### src/rtl/spi_pkg.sv
// Shared definitions for the SPI slave: FSM state encoding, default frame
// width and the width of the frame bit counter.
package spi_pkg;

  // Default maximum frame length in bits.
  localparam int DATA_W_DEF = 32;

  // Bit counter width. The counter saturates at DATA_W+1, so this width
  // supports any DATA_W up to 62.
  localparam int CNT_W = 6;

  // Frame controller states.
  typedef enum logic [1:0] {
    WAIT_IDLE = 2'd0,
    IDLE      = 2'd1,
    SHIFT     = 2'd2,
    DONE      = 2'd3
  } spi_state_e;

endpackage : spi_pkg

### src/rtl/spi_sync.sv
// Multi-flop synchronizer for one asynchronous input, followed by rise/fall
// detection against a registered copy of the synchronized level.
// RST_VAL sets the reset level of every flop. Setting it to the line's idle
// level means that leaving reset does not produce a false edge.
module spi_sync #(
  parameter int   STAGES  = 2,
  parameter logic RST_VAL = 1'b0
) (
  input  logic clk,
  input  logic rst_n,
  input  logic i_async,
  output logic o_sync,
  output logic o_rise,
  output logic o_fall
);

  logic [STAGES-1:0] r_chain;
  logic              r_prev;

  // Shift the pin into the synchronizer chain and keep the previous synced level.
  always_ff @(posedge clk or negedge rst_n) begin
    if (!rst_n) begin
      r_chain <= {STAGES{RST_VAL}};
      r_prev  <= RST_VAL;
    end else begin
      r_chain <= (r_chain << 1) | STAGES'(i_async);
      r_prev  <= r_chain[STAGES-1];
    end
  end

  assign o_sync = r_chain[STAGES-1];
  assign o_rise =  r_chain[STAGES-1] & ~r_prev;
  assign o_fall = ~r_chain[STAGES-1] &  r_prev;

endmodule : spi_sync

### src/rtl/spi_slave.sv
// SPI slave with a latch-enable (LE) frame strobe.
// - The master shifts data MSB-first on spi_mosi.
// - Each rising edge of spi_sclk captures one bit.
// - The rising edge of spi_le latches the received word into rx_data/rx_bits.
// - All pins are oversampled by clk through synchronizers.
//   sclk high and low times must each be at least SYNC_STAGES+1 clk periods.
// Optional feature: define SPI_SLAVE_READBACK_EN to enable readback.
//   tx_data is captured at frame start and shifted out on spi_miso,
//   and the tx shift register advances on each falling edge of sclk.
//   If the macro is undefined, spi_miso is tied low and tx_data is ignored.
module spi_slave
  import spi_pkg::*;
#(
  parameter int DATA_W      = DATA_W_DEF,
  parameter int SYNC_STAGES = 2
) (
  input  logic              clk,
  input  logic              rst_n,
  input  logic              spi_sclk,
  input  logic              spi_mosi,
  input  logic              spi_le,
  output logic              spi_miso,
  input  logic [DATA_W-1:0] tx_data,
  output logic [DATA_W-1:0] rx_data,
  output logic [5:0]        rx_bits,
  output logic              rx_valid,
  output logic              frame_err
);

  // The counter stops at this value. A frame that reaches it was longer than DATA_W.
  localparam logic [CNT_W-1:0] CNT_MAX = CNT_W'(DATA_W + 1);

  // Settle timer width. The timer holds WAIT_IDLE until the synchronizers
  // have flushed their reset values.
  localparam int STL_W = $clog2(SYNC_STAGES + 1);

  logic w_sclk_lvl, w_sclk_rise, w_sclk_fall;
  logic w_mosi_sync, w_mosi_rise, w_mosi_fall;
  logic w_le_sync, w_le_rise, w_le_fall;

  spi_sync #(.STAGES(SYNC_STAGES), .RST_VAL(1'b0)) u_sync_sclk (
    .clk    (clk),
    .rst_n  (rst_n),
    .i_async(spi_sclk),
    .o_sync (w_sclk_lvl),
    .o_rise (w_sclk_rise),
    .o_fall (w_sclk_fall)
  );

  spi_sync #(.STAGES(SYNC_STAGES), .RST_VAL(1'b0)) u_sync_mosi (
    .clk    (clk),
    .rst_n  (rst_n),
    .i_async(spi_mosi),
    .o_sync (w_mosi_sync),
    .o_rise (w_mosi_rise),
    .o_fall (w_mosi_fall)
  );

  spi_sync #(.STAGES(SYNC_STAGES), .RST_VAL(1'b1)) u_sync_le (
    .clk    (clk),
    .rst_n  (rst_n),
    .i_async(spi_le),
    .o_sync (w_le_sync),
    .o_rise (w_le_rise),
    .o_fall (w_le_fall)
  );

  spi_state_e         r_state;
  logic [STL_W-1:0]   r_settle;
  logic [DATA_W-1:0]  r_rx_sr;
  logic [CNT_W-1:0]   r_cnt;
  logic [DATA_W-1:0]  r_rx_data;
  logic [CNT_W-1:0]   r_rx_bits;
  logic               r_rx_valid;
  logic               r_frame_err;
`ifdef SPI_SLAVE_READBACK_EN
  logic [DATA_W-1:0]  r_tx_sr;
`endif

  // Frame controller: sequences the frame and owns the shift registers,
  // the bit counter and the registered outputs.
  //
  // State behaviour:
  // - WAIT_IDLE: entered from reset. After the settle time it waits for LE
  //   to be seen high. A frame already in progress when reset is released
  //   is therefore never accepted.
  // - IDLE: waits for the falling edge of LE.
  // - SHIFT: captures bits on sclk rising edges and advances the readback
  //   register on sclk falling edges. A bit whose sclk rise lands in the
  //   same cycle as the LE rise is still counted.
  // - DONE: publishes the result for one cycle, then returns to IDLE.
  always_ff @(posedge clk or negedge rst_n) begin
    if (!rst_n) begin
      r_state     <= WAIT_IDLE;
      r_settle    <= STL_W'(SYNC_STAGES);
      r_rx_sr     <= '0;
      r_cnt       <= '0;
      r_rx_data   <= '0;
      r_rx_bits   <= '0;
      r_rx_valid  <= 1'b0;
      r_frame_err <= 1'b0;
`ifdef SPI_SLAVE_READBACK_EN
      r_tx_sr     <= '0;
`endif
    end else begin
      r_rx_valid  <= 1'b0;
      r_frame_err <= 1'b0;
      case (r_state)
        WAIT_IDLE: begin
          if (r_settle != '0) begin
            r_settle <= r_settle - STL_W'(1);
          end else if (w_le_sync) begin
            r_state <= IDLE;
          end
        end

        IDLE: begin
          if (w_le_fall) begin
            r_state <= SHIFT;
            r_rx_sr <= '0;
            r_cnt   <= '0;
`ifdef SPI_SLAVE_READBACK_EN
            r_tx_sr <= tx_data;
`endif
          end
        end

        SHIFT: begin
          if (w_sclk_rise) begin
            r_rx_sr <= {r_rx_sr[DATA_W-2:0], w_mosi_sync};
            if (r_cnt != CNT_MAX) begin
              r_cnt <= r_cnt + CNT_W'(1);
            end
          end
`ifdef SPI_SLAVE_READBACK_EN
          if (w_sclk_fall) begin
            r_tx_sr <= {r_tx_sr[DATA_W-2:0], 1'b0};
          end
`endif
          if (w_le_rise) begin
            r_state <= DONE;
          end
        end

        DONE: begin
          r_state <= IDLE;
          if (r_cnt != '0) begin
            r_rx_data   <= r_rx_sr;
            r_rx_bits   <= r_cnt;
            r_rx_valid  <= 1'b1;
            r_frame_err <= (r_cnt == CNT_MAX);
          end
        end

        default: r_state <= WAIT_IDLE;
      endcase
    end
  end

  assign rx_data   = r_rx_data;
  assign rx_bits   = r_rx_bits;
  assign rx_valid  = r_rx_valid;
  assign frame_err = r_frame_err;

`ifdef SPI_SLAVE_READBACK_EN
  assign spi_miso = r_tx_sr[DATA_W-1];
`else
  assign spi_miso = 1'b0;
`endif

  // These synchronizer outputs have no consumer in every build. They are
  // gathered here on purpose so the omission is visible.
  logic w_unused_sinks;
  assign w_unused_sinks = ^{w_sclk_lvl, w_sclk_fall, w_mosi_rise, w_mosi_fall, tx_data};

endmodule : spi_slave
### config.mk
export PLATFORM = ihp-sg13g2
export DESIGN_NAME = spi_slave
export DESIGN_NICKNAME = d
export VERILOG_FILES = /design/src/rtl/spi_pkg.sv /design/src/rtl/spi_sync.sv /design/src/rtl/spi_slave.sv
export SDC_FILE = /design/constraint.sdc
export NUM_CORES = 1
export LEC_CHECK = 0
export BUFFER_PORTS_ARGS = -buffer_cell sg13g2_buf_2
export CAP_MARGIN = 20
export CORE_MARGIN = 20
export CORE_UTILIZATION = 60
export CTS_BUF_LIST = sg13g2_buf_8
export CTS_CLUSTER_SIZE = 5
export DETAILED_ROUTE_END_ITERATION = 8
export GPL_TIMING_DRIVEN = 0
export HOLD_SLACK_MARGIN = 0.15
export PLACE_DENSITY = 0.89
export SKIP_LAST_GASP = 1
export SYNTH_ARGS = -nofsm -noshare
export SYNTH_HDL_FRONTEND = slang
export SYNTH_SLANG_ARGS = --single-unit
### constraint.sdc
create_clock -name clk -period 1.7 [get_ports clk]
set_input_delay 0.085 -clock clk [delete_from_list [all_inputs] [get_ports clk]]
set_output_delay 0.085 -clock clk [all_outputs]
set_load 0.005 [all_outputs]
[Word level (Yosys, flattened, before mapping)]
Index checks and enable logic that the tools add are counted.
W data, S select, Z words.
Cells by class
  add/sub/neg operators: 2
  reduce and logical (&&, ||, !) cells: 9
  bitwise operators: 9
  multiplexer cells: 16
  equal/unequal tests: 11
Operator list (number)
  $mux W32: 2
  $pmux W32 S2: 1
  $mux W6: 3
  $pmux W6 S2: 1
  $mux W2: 4
  $ne A2 B1 Y1 const B: 4
  $pmux W2 S4: 1
  $reduce_and A4 Y1: 2
  $add A6 B1 Y6 const B: 1
  $eq A6 B6 Y1 const B: 1
  $ne A6 B6 Y1 const B: 1
  $or A2 B1 Y2: 3
  $reduce_bool A6 Y1: 1
  $eq A2 B2 Y1 const B: 2
  $mux W1: 4
  $ne A2 B2 Y1 const B: 2
  $reduce_and A2 Y1: 2
  $reduce_bool A2 Y1: 2
  $and A1 B1 Y1: 3
  $not A1 Y1: 3
  $reduce_and A3 Y1: 1
  $eq A2 B1 Y1 const B: 1
  $logic_not A2 Y1: 1
  $sub A2 B1 Y2 const B: 1
Word-level totals
  register bits after elaboration: 90
  logic and storage cells: 60
  output and inout bits: 41
  input bits: 37

[Logic depth before layout (Yosys ltp)]
Gate-level depths: netlist of run 1.
  depth after elaboration: 4
  mapped depth: 7
  mapped depth without buffers: 4

[Hierarchy]
A second synthesis of run 1 with hierarchy kept.
Unflattened totals
  cells, all modules: 314
  area, all modules: 6789.5 um2
By module, submodules not included
  spi_slave: area each 6276.0 um2, sequential area each 4017.1 um2, cells each 297, times used 1
  spi_sync (u_sync_mosi ...): area each 165.1 um2, sequential area each 147.0 um2, cells each 5, times used 2
  spi_sync (u_sync_le): area each 183.3 um2, sequential area each 147.0 um2, cells each 7, times used 1

[Worst setup path before layout of run 1]
Ideal clock, no wire load.
  path kind: reg2reg
  start point: reg r_state[1]
  end point: reg r_cnt[3]
  setup slack: 646 ps
  cell stages (with the launch flop): 7
  buffers on the path: 2
  required time: 1578 ps
  setup time: 122 ps
  arrival: 932 ps
  clock period less this slack: 1054 ps
  cells stage by stage: dfrbpq_1 nor2b_1 buf_2 a22oi_1 buf_4 nor4_2 mux2_1
On the way
  word-level cells in the longest chain between the ends: 3
  elaborated cells on any way between the ends: 8
  classes of those cells: eq/ne (5); mux (1); reduce/logical (2)
RTL lines
  start: declaration: line spi_slave.sv:68  | spi_state_e r_state;
  start signal: assignment: line spi_slave.sv:94  | r_state <= WAIT_IDLE;
  start signal: assignment: line spi_slave.sv:113  | r_state <= IDLE;
  start signal: assignment: line spi_slave.sv:119  | r_state <= SHIFT;
  $eq A2 B2 Y1 or $eq A2 B1 Y1 (tied branches): line spi_slave.sv:108  | case (r_state)
  $ne A2 B2 Y1 (no source line), or another cell as far along
  $reduce_and A4 Y1 (no source line)
  end signal: assignment: line spi_slave.sv:132  | r_cnt <= r_cnt + CNT_W'(1);
  end: declaration: line spi_slave.sv:71  | logic [CNT_W-1:0] r_cnt;
Several ways; a longest one is shown, not always the timed one.
A chain may end at the register's enable or synchronous reset.

[Worst setup path in the final report of run 1]
  start point: reg r_state[1]
  end point: reg r_rx_sr[26]
On the way
  word-level cells in the longest chain between the ends: 3
  elaborated cells on any way between the ends: 7
  classes of those cells: eq/ne (4); mux (1); reduce/logical (2)
RTL lines
  $eq A2 B2 Y1 or $eq A2 B1 Y1 (tied branches): line spi_slave.sv:108
  $ne A2 B1 Y1 (no source line) or $reduce_bool A2 Y1 (tied branches)
  $reduce_and A3 Y1 (no source line)
  end signal: assignment: line spi_slave.sv:130  | r_rx_sr <= {r_rx_sr[DATA_W-2:0], w_mosi_sync};
  end: declaration: line spi_slave.sv:70  | logic [DATA_W-1:0] r_rx_sr;
Several ways; a longest one is shown, not always the timed one.

==> metrics, run 1 <==
status=complete, but fails checks; failing checks=max-fanout violations; endpoint class of the critical path=flop; I/O pin count=78; number of synthesized register bits=90; core area=0.01068 mm^2; Final Critical Period=1.566 ns; Cell Area, Synth=0.006628 mm^2; Final #Nets=437; largest net degree at the start of global routing=17; first-pass GRT wire length=18.06 mm; Crit Path Class=flop to flop; Die Wd=145.1 um; design area=0.007744 mm^2; Initial Utilization=62.06%; PortBufs=44; antenna violations before repair=0; TritonCTS Buffers=17; grt ovf=0; H-tree levels=4; slew at the pin closest to its max-slew limit=0.2485 ns; pins over their slew limit=0; Initial DRC Count=159; fin crit share=92.10%; RSZ-0062 raised after global routing=no; die area=0.02106 mm^2; die height=145.1 um; cell total after placement=378; Max-cap violations=0; most common cell after layout, fill and taps aside=dfrbpq_1; syn_area_per_cell=21.95 um^2; Pwr per Cell Area=560.5 mW/mm^2; clk sink count=90; crit start category=flop; drt wl/cell=27.76 um; Leakage=235.6 nW; diode count=0; Post-route DRC=0; share of layout cells above drive strength 1=20.30%; vias=2553; Row Count=27; Fin Setup TNS=0 ns; postcts setup bufs=0; Root Buffer=buf_8; Yosys cell types=24; cells after synthesis=302; most frequent cells in the layout=dfrbpq_1, nand2_1, buf_2; Final setup viols=0; Fillers=451; final hold violations=0; overall routing resource usage=7.722%; dpl cell area=0.007259 mm^2; CP Data Required Time=1.79 ns; CTS tree=done; gpl congestion=0.5158; max-fanout violation count=1; Synth Flop Type=dfrbpq_1; Layout Cells excl Fill=404; Hold WS=0.1946 ns; Final Skew=0.003894 ns; CTS clock-pin slew for the worst setup and hold paths=0.03 ns; DP Wirelength=8.052 mm; post-DR vias/cell=6.319; drt pass-1 iters=4; crit path DAT=1.66 ns; final antenna-violating net count=0; clk buf depth=2; HP Class=flop to flop; Clk Latency, worst-skew pair=0.23 ns; Max Clk Rate=638.7 MHz; Net Count, Synth=339; Synth warnings=1; Slew headroom=90.09%; register area share after synthesis=66.52%; Routed WL=11.22 mm; tap cells=0; VDD IR max=6955 uV; critical-path maximum fanout=8; synth-to-layout area growth=16.84%; number of global-route vias before repair=2731
==> registers in the layout (all words and copies together) (netlist names), 6 cells and up <==
name	count
r_rx_sr	32
rx_data	32
r_cnt	6
rx_bits	6
==> per-stage QoR <==
step                power [mW]  util (%)  setup slack (ns)
global route             4.457     72.51           0.04349
finish                   4.340     72.51            0.1343
global placement         3.075     65.80            0.3145
floorplan                3.020         -            0.6461
detailed placement       3.104     67.97           0.05624
CTS                      4.358     72.49           0.02884
==> worst max-delay path, stage by stage, from the launching register on <==
cell	delay [ns]
dfrbpq_1	0.25
nor2b_1	0.11
buf_2	0.12
a22oi_1	0.15
buf_4	0.15
buf_1	0.17
buf_2	0.15
buf_1	0.18
nand2_1	0.10
o21ai_1	0.06
==> where the power goes <==
group	total, mW	internal (mW)	switching (mW)
registers	2.90	2.88	0.0143
clock network	1.26	0.738	0.517
logic	0.187	0.0681	0.119
==> per-layer routing <==
layer	wire length (um)	GRT usage, %
Metal2	6156	20.46
Metal3	4657	11.35
Metal4	402	0.2186
Metal5	0	0
==> area by class of cell <==
class | instances | area, um^2 | area share [%]
Tie cell | 1 | 7.258 | 0.09372
Timing Repair Buffer | 79 | 682.2 | 8.810
Clock buffer | 17 | 401.0 | 5.178
Buffer | 19 | 181.4 | 2.343
Multi-Input combinational cell | 186 | 1998 | 25.80
Clock inverter | 6 | 32.66 | 0.4217
Inverter | 6 | 32.66 | 0.4217
Sequential cell | 90 | 4409 | 56.94
==> cells in the mapped netlist, types with 4 or more instances <==
library cell	number	area, um^2
buf_2	12	108.9
mux2_1	39	707.6
nand2b_1	5	45.36
or3_1	5	63.50
nand2_1	70	508.0
a21oi_1	4	36.29
buf_1	4	29.03
dfrbpq_1	90	4409
inv_1	6	32.66
nor2_1	4	29.03
a21o_1	4	50.80
o21ai_1	37	335.7
==> cell families after synthesis <==
| group | count (synthesis) | synth area share (%) |
|---|---|---|
| flip-flops | 90 | 66.52 |
| buffers and inverters | 25 | 3.230 |
| AO/OA/AOI/OAI | 48 | 6.925 |
| other | 1 | 0.1095 |
| AND/OR/NAND/NOR | 99 | 12.54 |
| multiplexers | 39 | 10.68 |
==> final timing paths <==
kind / cells after the start / end / slack (ns) / startpoint
worst max-delay path: 9 / r_rx_sr[26]$_DFFE_PN0P_ / 0.13 / r_state[1]$_DFFE_PN0P_
worst min-delay path: 0 / u_sync_le.r_chain[1]$_DFF_PN1_ / 0.19 / u_sync_le.r_chain[0]$_DFF_PN1_
worst max register to register: 9 / r_rx_sr[26]$_DFFE_PN0P_ / 0.13 / r_state[1]$_DFFE_PN0P_
worst min register to register: 0 / u_sync_le.r_chain[1]$_DFF_PN1_ / 0.19 / u_sync_le.r_chain[0]$_DFF_PN1_
max in group asynchronous: 5 / rx_data[20]$_DFFE_PN0P_ / 0.79 / rst_n
min in group asynchronous: 3 / u_sync_sclk.r_prev$_DFF_PN0_ / 0.32 / rst_n
==> timing repair <==
item / CTS / global route
hold buffers: 3 / 0
endpoints found under the hold margin: 3 / 0
setup endpoints to repair: 0 / 8
gates resized for setup: 0 / 1
No activity file was read; power rests on OpenSTA's default activity.
==> run 2, diff against run 1 <==
- BUFFER_PORTS_ARGS: -buffer_cell sg13g2_buf_2 -> -buffer_cell sg13g2_buf_4
==> metrics, run 2 (same netlist as run 1, synthesis figures left out) <==
drt wl/cell=27.49 um (-0.98%); WL Metal2=6.348 mm (+3.1%); Initial Utilization=62.06% (unchanged); failing checks=max-fanout violations; synth-to-layout area growth=20.45%; most common cell after layout, fill and taps aside=dfrbpq_1; CTS tree=done; postcts setup bufs=0 (unchanged); Worst path depth=9 (unchanged); storage element area=0.004409 mm^2 (unchanged); HP Class=flop to flop; Slew headroom=89.70% (-0.39 points); PortBufs=44 (unchanged); tap cells=0 (unchanged); I/O pin count=78 (unchanged); TritonCTS Buffers=17 (unchanged); Final setup viols=0 (unchanged); Largest delay share family, worst path=buffers and inverters; WP buf/inv=6 (+1); Initial DRC Count=172 (+8.2%); Layout Cells excl Fill=404 (unchanged); slew at the pin closest to its max-slew limit=0.2583 ns (+0.009852 ns); Critical Path Max Stage Delay=0.21 ns (-0.04 ns); max-fanout violation count=1 (unchanged); Final #Nets=437 (unchanged); die height=145.1 um (unchanged); critical-path maximum fanout=8 (unchanged); Leakage=228.0 nW (-3.2%); crit-path cells=buf_2 -> buf_1 -> nor2_1 -> a21oi_2 -> buf_4 -> buf_2 -> buf_4 -> buf_1 -> mux2_1; drt pass-1 iters=4 (unchanged); Die Wd=145.1 um (unchanged); DP Wirelength=8.062 mm (+0.12%); clk sink count=90 (unchanged); cell total after placement=378 (unchanged); crit start category=flop; utilization after layout=74.75% (+2.2 points); number of global-route vias before repair=2703 (-1.0%); share of layout cells above drive strength 1=20.30% (unchanged); DR WL Metal3=4.302 mm (-7.6%); DR WL Metal4=440 um (+9.5%); Sw Share=14.90% (-0.076 points); core area=0.01068 mm^2 (unchanged); CP Data Required Time=1.81 ns (+0.02 ns); pins over their slew limit=0 (unchanged); CP Launch Point=r_cnt[0]$_DFFE_PN0P_; overall routing resource usage=7.505% (-0.22 points); clk buf depth=2 (unchanged); endpoint class of the critical path=flop; status=complete, but fails checks; worst setup path end=rx_data[16]$_DFFE_PN0P_; vias=2560 (+0.27%); design area=0.007983 mm^2 (+3.1%); final antenna-violating net count=0 (unchanged); largest net degree at the start of global routing=17 (unchanged); Routed WL=11.11 mm (-0.98%); VDD IR max=4703 uV (-32%); Row Count=27 (unchanged); gpl congestion=0.5148 (-0.19%); CP max-delay cell=buf_1; die area=0.02106 mm^2 (unchanged); fin crit share=90.46% (-1.6 points); Clk Latency, worst-skew pair=0.23 ns (about the same); Post-route DRC=0 (unchanged); worst-case reg-to-reg path depth=9 (unchanged); H-tree levels=4 (unchanged); Final Skew=0.003783 ns (-0.0001108 ns); RSZ-0062 raised after global routing=no; antenna violations before repair=0 (unchanged); crit path DAT=1.64 ns (-0.02 ns); diode count=0 (unchanged); part of the power in the clock network=28.9% (about the same); Pwr per Cell Area=543.7 mW/mm^2 (-3.0%); Internal=3.694 mW (+0.10%); Fin Setup TNS=0 ns (unchanged); Crit Path Class=flop to flop; sequential share of power=66.8% (about the same); post-DR vias/cell=6.337 (+0.27%); most frequent cells in the layout=dfrbpq_1, nand2_1, buf_4; CTS clock-pin slew for the worst setup and hold paths=0.03 ns (about the same); overall power=4.341 mW (about the same); Combinational Power Share=4.3% (about the same); Worst Slack Setup Final=0.1621 ns (+0.02785 ns); Fillers=427 (-5.3%); Final Critical Period=1.538 ns (-0.02785 ns); Setup Slack @ Placement=0.06117 ns (+0.004931 ns); dpl cell area=0.007499 mm^2 (+3.3%); final hold violations=0 (unchanged); FF-to-FF Start=r_cnt[0]$_DFFE_PN0P_; Hold WS=0.1936 ns (-0.001066 ns); sw power=0.6466 mW (-0.49%); Multi-input gate area=0.001998 mm^2 (unchanged); worst reg2reg path endpoint=rx_data[16]$_DFFE_PN0P_; flop-to-flop setup slack=0.16 ns (+0.03 ns); Max-cap violations=0 (unchanged); Max Clk Rate=650.3 MHz (+1.8%); first-pass GRT wire length=17.94 mm (-0.64%); grt ovf=0 (unchanged); Root Buffer=buf_8
[run 2: cell count changes in the layout (fill, tap and decap cells not counted)]
cell / delta
buf_2: -44
buf_4: +44
[run 2: worst min path at each step]
stage                                          start  cells past startpoint                                to  slack [ns]
floorplan                                   spi_mosi                      0  u_sync_mosi.r_chain[0]$_DFF_PN0_        0.12
global placement                            spi_mosi                      1  u_sync_mosi.r_chain[0]$_DFF_PN0_        0.18
detailed placement                          spi_sclk                      1  u_sync_sclk.r_chain[0]$_DFF_PN0_        0.18
CTS                   u_sync_le.r_chain[0]$_DFF_PN1_                      0    u_sync_le.r_chain[1]$_DFF_PN1_        0.20
global route        u_sync_mosi.r_chain[0]$_DFF_PN0_                      0  u_sync_mosi.r_chain[1]$_DFF_PN0_        0.20
finish              u_sync_sclk.r_chain[0]$_DFF_PN0_                      0  u_sync_sclk.r_chain[1]$_DFF_PN0_        0.19
[run 2: layout make-up]
cell class | count | area share (%)
tie | 1 | 0.09091
sequential | 90 | 55.23
inverter | 6 | 0.4091
clock buffer | 17 | 5.023
clock inverter | 6 | 0.4091
timing repair buffer | 79 | 11.55
buffer | 19 | 2.273
multi-input combinational | 186 | 25.02
[run 2: power by group through the flow]
stage / clock, mW / sequential, mW / combinational, mW
CTS: 1.27 / 2.90 / 0.188
finish: 1.25 / 2.90 / 0.189
detailed placement: 0 / 2.93 / 0.181
floorplan: 0 / 2.92 / 0.0975
global placement: 0 / 2.92 / 0.152
global route: 1.34 / 2.90 / 0.204
[run 2: repair_timing]
item	4_1_cts	5_1_grt
hold buffers	3	0
setup endpoints to repair	0	8
hold endpoints to repair	3	0
resized for setup	0	1
[run 2: layer usage]
layer	GRT usage [%]	part of all wire (%)	vias to the layer above
Metal4	0.2186	4.0	4
Metal1	-	-	1294
Metal3	10.33	39	86
Metal2	20.81	57	1176
Metal5	0	0.14	-
==> run 3, diff against run 2 <==
--- a/config.mk
+++ b/config.mk
@@ -16,3 +16,3 @@
 export HOLD_SLACK_MARGIN = 0.15
-export PLACE_DENSITY = 0.89
+export PLACE_DENSITY = 0.87
 export SKIP_LAST_GASP = 1
==> constraint.sdc (replaced) <==
create_clock -name clk -period 1.7 [get_ports clk]
set_input_delay 0 -clock clk [delete_from_list [all_inputs] [get_ports clk]]
set_output_delay 0 -clock clk [all_outputs]
set_load 0.01 [all_outputs]
==> metrics, run 3 (same netlist as run 1, synthesis figures left out) <==
failing checks=max-fanout violations; grt ovf=0 (unchanged); crit-path cells=buf_2 -> buf_1 -> nor2_1 -> a21oi_2 -> buf_4 -> buf_2 -> buf_4 -> buf_1 -> mux2_1; PortBufs=44 (unchanged); sw power=0.6499 mW (+0.51%); share of layout cells above drive strength 1=20.25% (-0.050 points); slew at the pin closest to its max-slew limit=0.2400 ns (-0.01830 ns); Final Skew=0.006393 ns (+0.002610 ns); Row Count=27 (unchanged); die height=145.1 um (unchanged); Max Clk Rate=643.0 MHz (-1.1%); CTS clock-pin slew for the worst setup and hold paths=0.03 ns (about the same); Final setup viols=0 (unchanged); Pwr per Cell Area=543.7 mW/mm^2 (about the same); Critical Path Max Stage Delay=0.22 ns (about the same); endpoint class of the critical path=flop; crit start category=flop; tap cells=0 (unchanged); Initial DRC Count=142 (-17%); Final #Nets=438 (+0.23%); I/O pin count=78 (unchanged); worst reg2reg path endpoint=rx_data[22]$_DFFE_PN0P_; Largest delay share family, worst path=buffers and inverters; Worst Hold Launch=u_sync_sclk.r_chain[0]$_DFF_PN0_; final hold violations=0 (unchanged); gpl congestion=0.5177 (+0.56%); drt wl/cell=26.86 um (-2.3%); Leakage=232.1 nW (+1.8%); Fillers=409 (-4.2%); final antenna-violating net count=0 (unchanged); most frequent cells in the layout=dfrbpq_1, nand2_1, buf_4; pins over their slew limit=0 (unchanged); overall power=4.344 mW (about the same); Sw Share=14.96% (+0.063 points); clk buf depth=2 (unchanged); Combinational Power Share=4.4% (about the same); post-DR vias/cell=6.365 (+0.45%); Internal=3.694 mW (about the same); Hold Path End=u_sync_sclk.r_chain[1]$_DFF_PN0_; DR WL Metal4=253 um (-43%); CTS tree=done; fin crit share=91.49% (+1.0 points); overall routing resource usage=7.297% (-0.21 points); DR top layer=Metal4; clk sink count=90 (unchanged); crit path DAT=1.66 ns (+0.02 ns); FF-to-FF Start=r_cnt[0]$_DFFE_PN0P_; Clk Latency, worst-skew pair=0.23 ns (about the same); cell total after placement=379 (+0.26%); Fin Setup TNS=0 ns (unchanged); part of the power in the clock network=28.9% (about the same); diode count=0 (unchanged); most common cell after layout, fill and taps aside=dfrbpq_1; Slew headroom=90.43% (+0.73 points); CP max-delay cell=mux2_1; DR WL Metal3=4.430 mm (+3.0%); first-pass GRT wire length=17.37 mm (-3.2%); core area=0.01068 mm^2 (unchanged); number of global-route vias before repair=2578 (-4.6%); Root Buffer=buf_8; TritonCTS Buffers=17 (unchanged); Routed WL=10.88 mm (-2.1%); Max-cap violations=0 (unchanged); DP Wirelength=8.022 mm (-0.50%); WP buf/inv=6 (unchanged); Initial Utilization=62.06% (unchanged); sequential share of power=66.7% (about the same); HP Class=flop to flop; antenna violations before repair=0 (unchanged); synth-to-layout area growth=20.56% (about the same); worst-case reg-to-reg path depth=9 (unchanged); RSZ-0062 raised after global routing=no; Die Wd=145.1 um (unchanged); max-fanout violation count=1 (unchanged); Crit Path Class=flop to flop; Final Critical Period=1.555 ns (+0.01739 ns); vias=2578 (+0.70%); cell count of the worst hold path=0 (unchanged); H-tree levels=4 (unchanged); flop-to-flop setup slack=0.14 ns (-0.02 ns); status=complete, but fails checks; Post-route DRC=0 (unchanged); Layout Cells excl Fill=405 (+0.25%); critical-path maximum fanout=8 (unchanged); drt pass-1 iters=4 (unchanged); die area=0.02106 mm^2 (unchanged); VDD IR max=5122 uV (+8.9%); WL Metal2=6.193 mm (-2.4%); postcts setup bufs=0 (unchanged); CP Data Required Time=1.81 ns (about the same); largest net degree at the start of global routing=17 (unchanged)
run 3: area by class of cell:
cell class / instances / area (um^2) / area share, %
clock buffer: 17 / 401.0 / 5.018
clock inverter: 6 / 32.66 / 0.4087
sequential: 90 / 4409 / 55.18
timing repair buffer: 80 / 929.0 / 11.63
inverter: 6 / 32.66 / 0.4087
buffer: 19 / 181.4 / 2.271
multi-input combinational: 186 / 1998 / 25.00
tie: 1 / 7.258 / 0.09083
run 3: how the worst max path moves through the flow:
stage,startpoint,endpoint,slack [ns],cells past startpoint
floorplan,r_state[1]$_DFFE_PN0P_,r_cnt[3]$_DFFE_PN0P_,0.65,6
global placement,r_state[1]$_DFFE_PN0P_,r_cnt[3]$_DFFE_PN0P_,0.54,6
detailed placement,r_cnt[0]$_DFFE_PN0P_,rx_data[15]$_DFFE_PN0P_,0.04,9
CTS,r_cnt[0]$_DFFE_PN0P_,rx_data[22]$_DFFE_PN0P_,0.03,9
global route,r_state[1]$_DFFE_PN0P_,r_rx_sr[23]$_DFFE_PN0P_,0.07,9
finish,r_cnt[0]$_DFFE_PN0P_,rx_data[22]$_DFFE_PN0P_,0.14,9
run 3: repair_timing:
item / in CTS / in global routing
gates resized for setup: 0 / 1
endpoints found under the hold margin: 3 / 0
setup endpoints to repair: 0 / 8
hold buffers: 3 / 0
run 3: layer usage:
layer,global-route usage [%],vias up
Metal3,10.14,56
Metal4,0,0
Metal1,-,1300
Metal5,0,-
Metal2,20.33,1222
run 3: through the flow:
step	setup WS, ns	hold slack (ns)	area, um^2	utilization (%)
after floorplan	0.6461	0.03223	6628	-
after global placement	0.5379	0.09222	7267	68.04
after detailed placement	0.04361	0.09213	7506	70.29
after CTS	0.02954	0.1927	7989	74.80
after global routing	0.06952	0.1908	7991	74.82
final	0.1447	0.1921	7991	74.82
run 3: power groups by stage:
| stage | registers [mW] | clock network [mW] | logic [mW] |
|---|---|---|---|
| 2_1_floorplan | 2.92 | 0 | 0.0977 |
| 3_3_place_gp | 2.92 | 0 | 0.153 |
| 3_5_place_dp | 2.93 | 0 | 0.183 |
| 4_1_cts | 2.90 | 1.27 | 0.189 |
| 5_1_grt | 2.90 | 1.35 | 0.205 |
| 6_report | 2.90 | 1.26 | 0.189 |
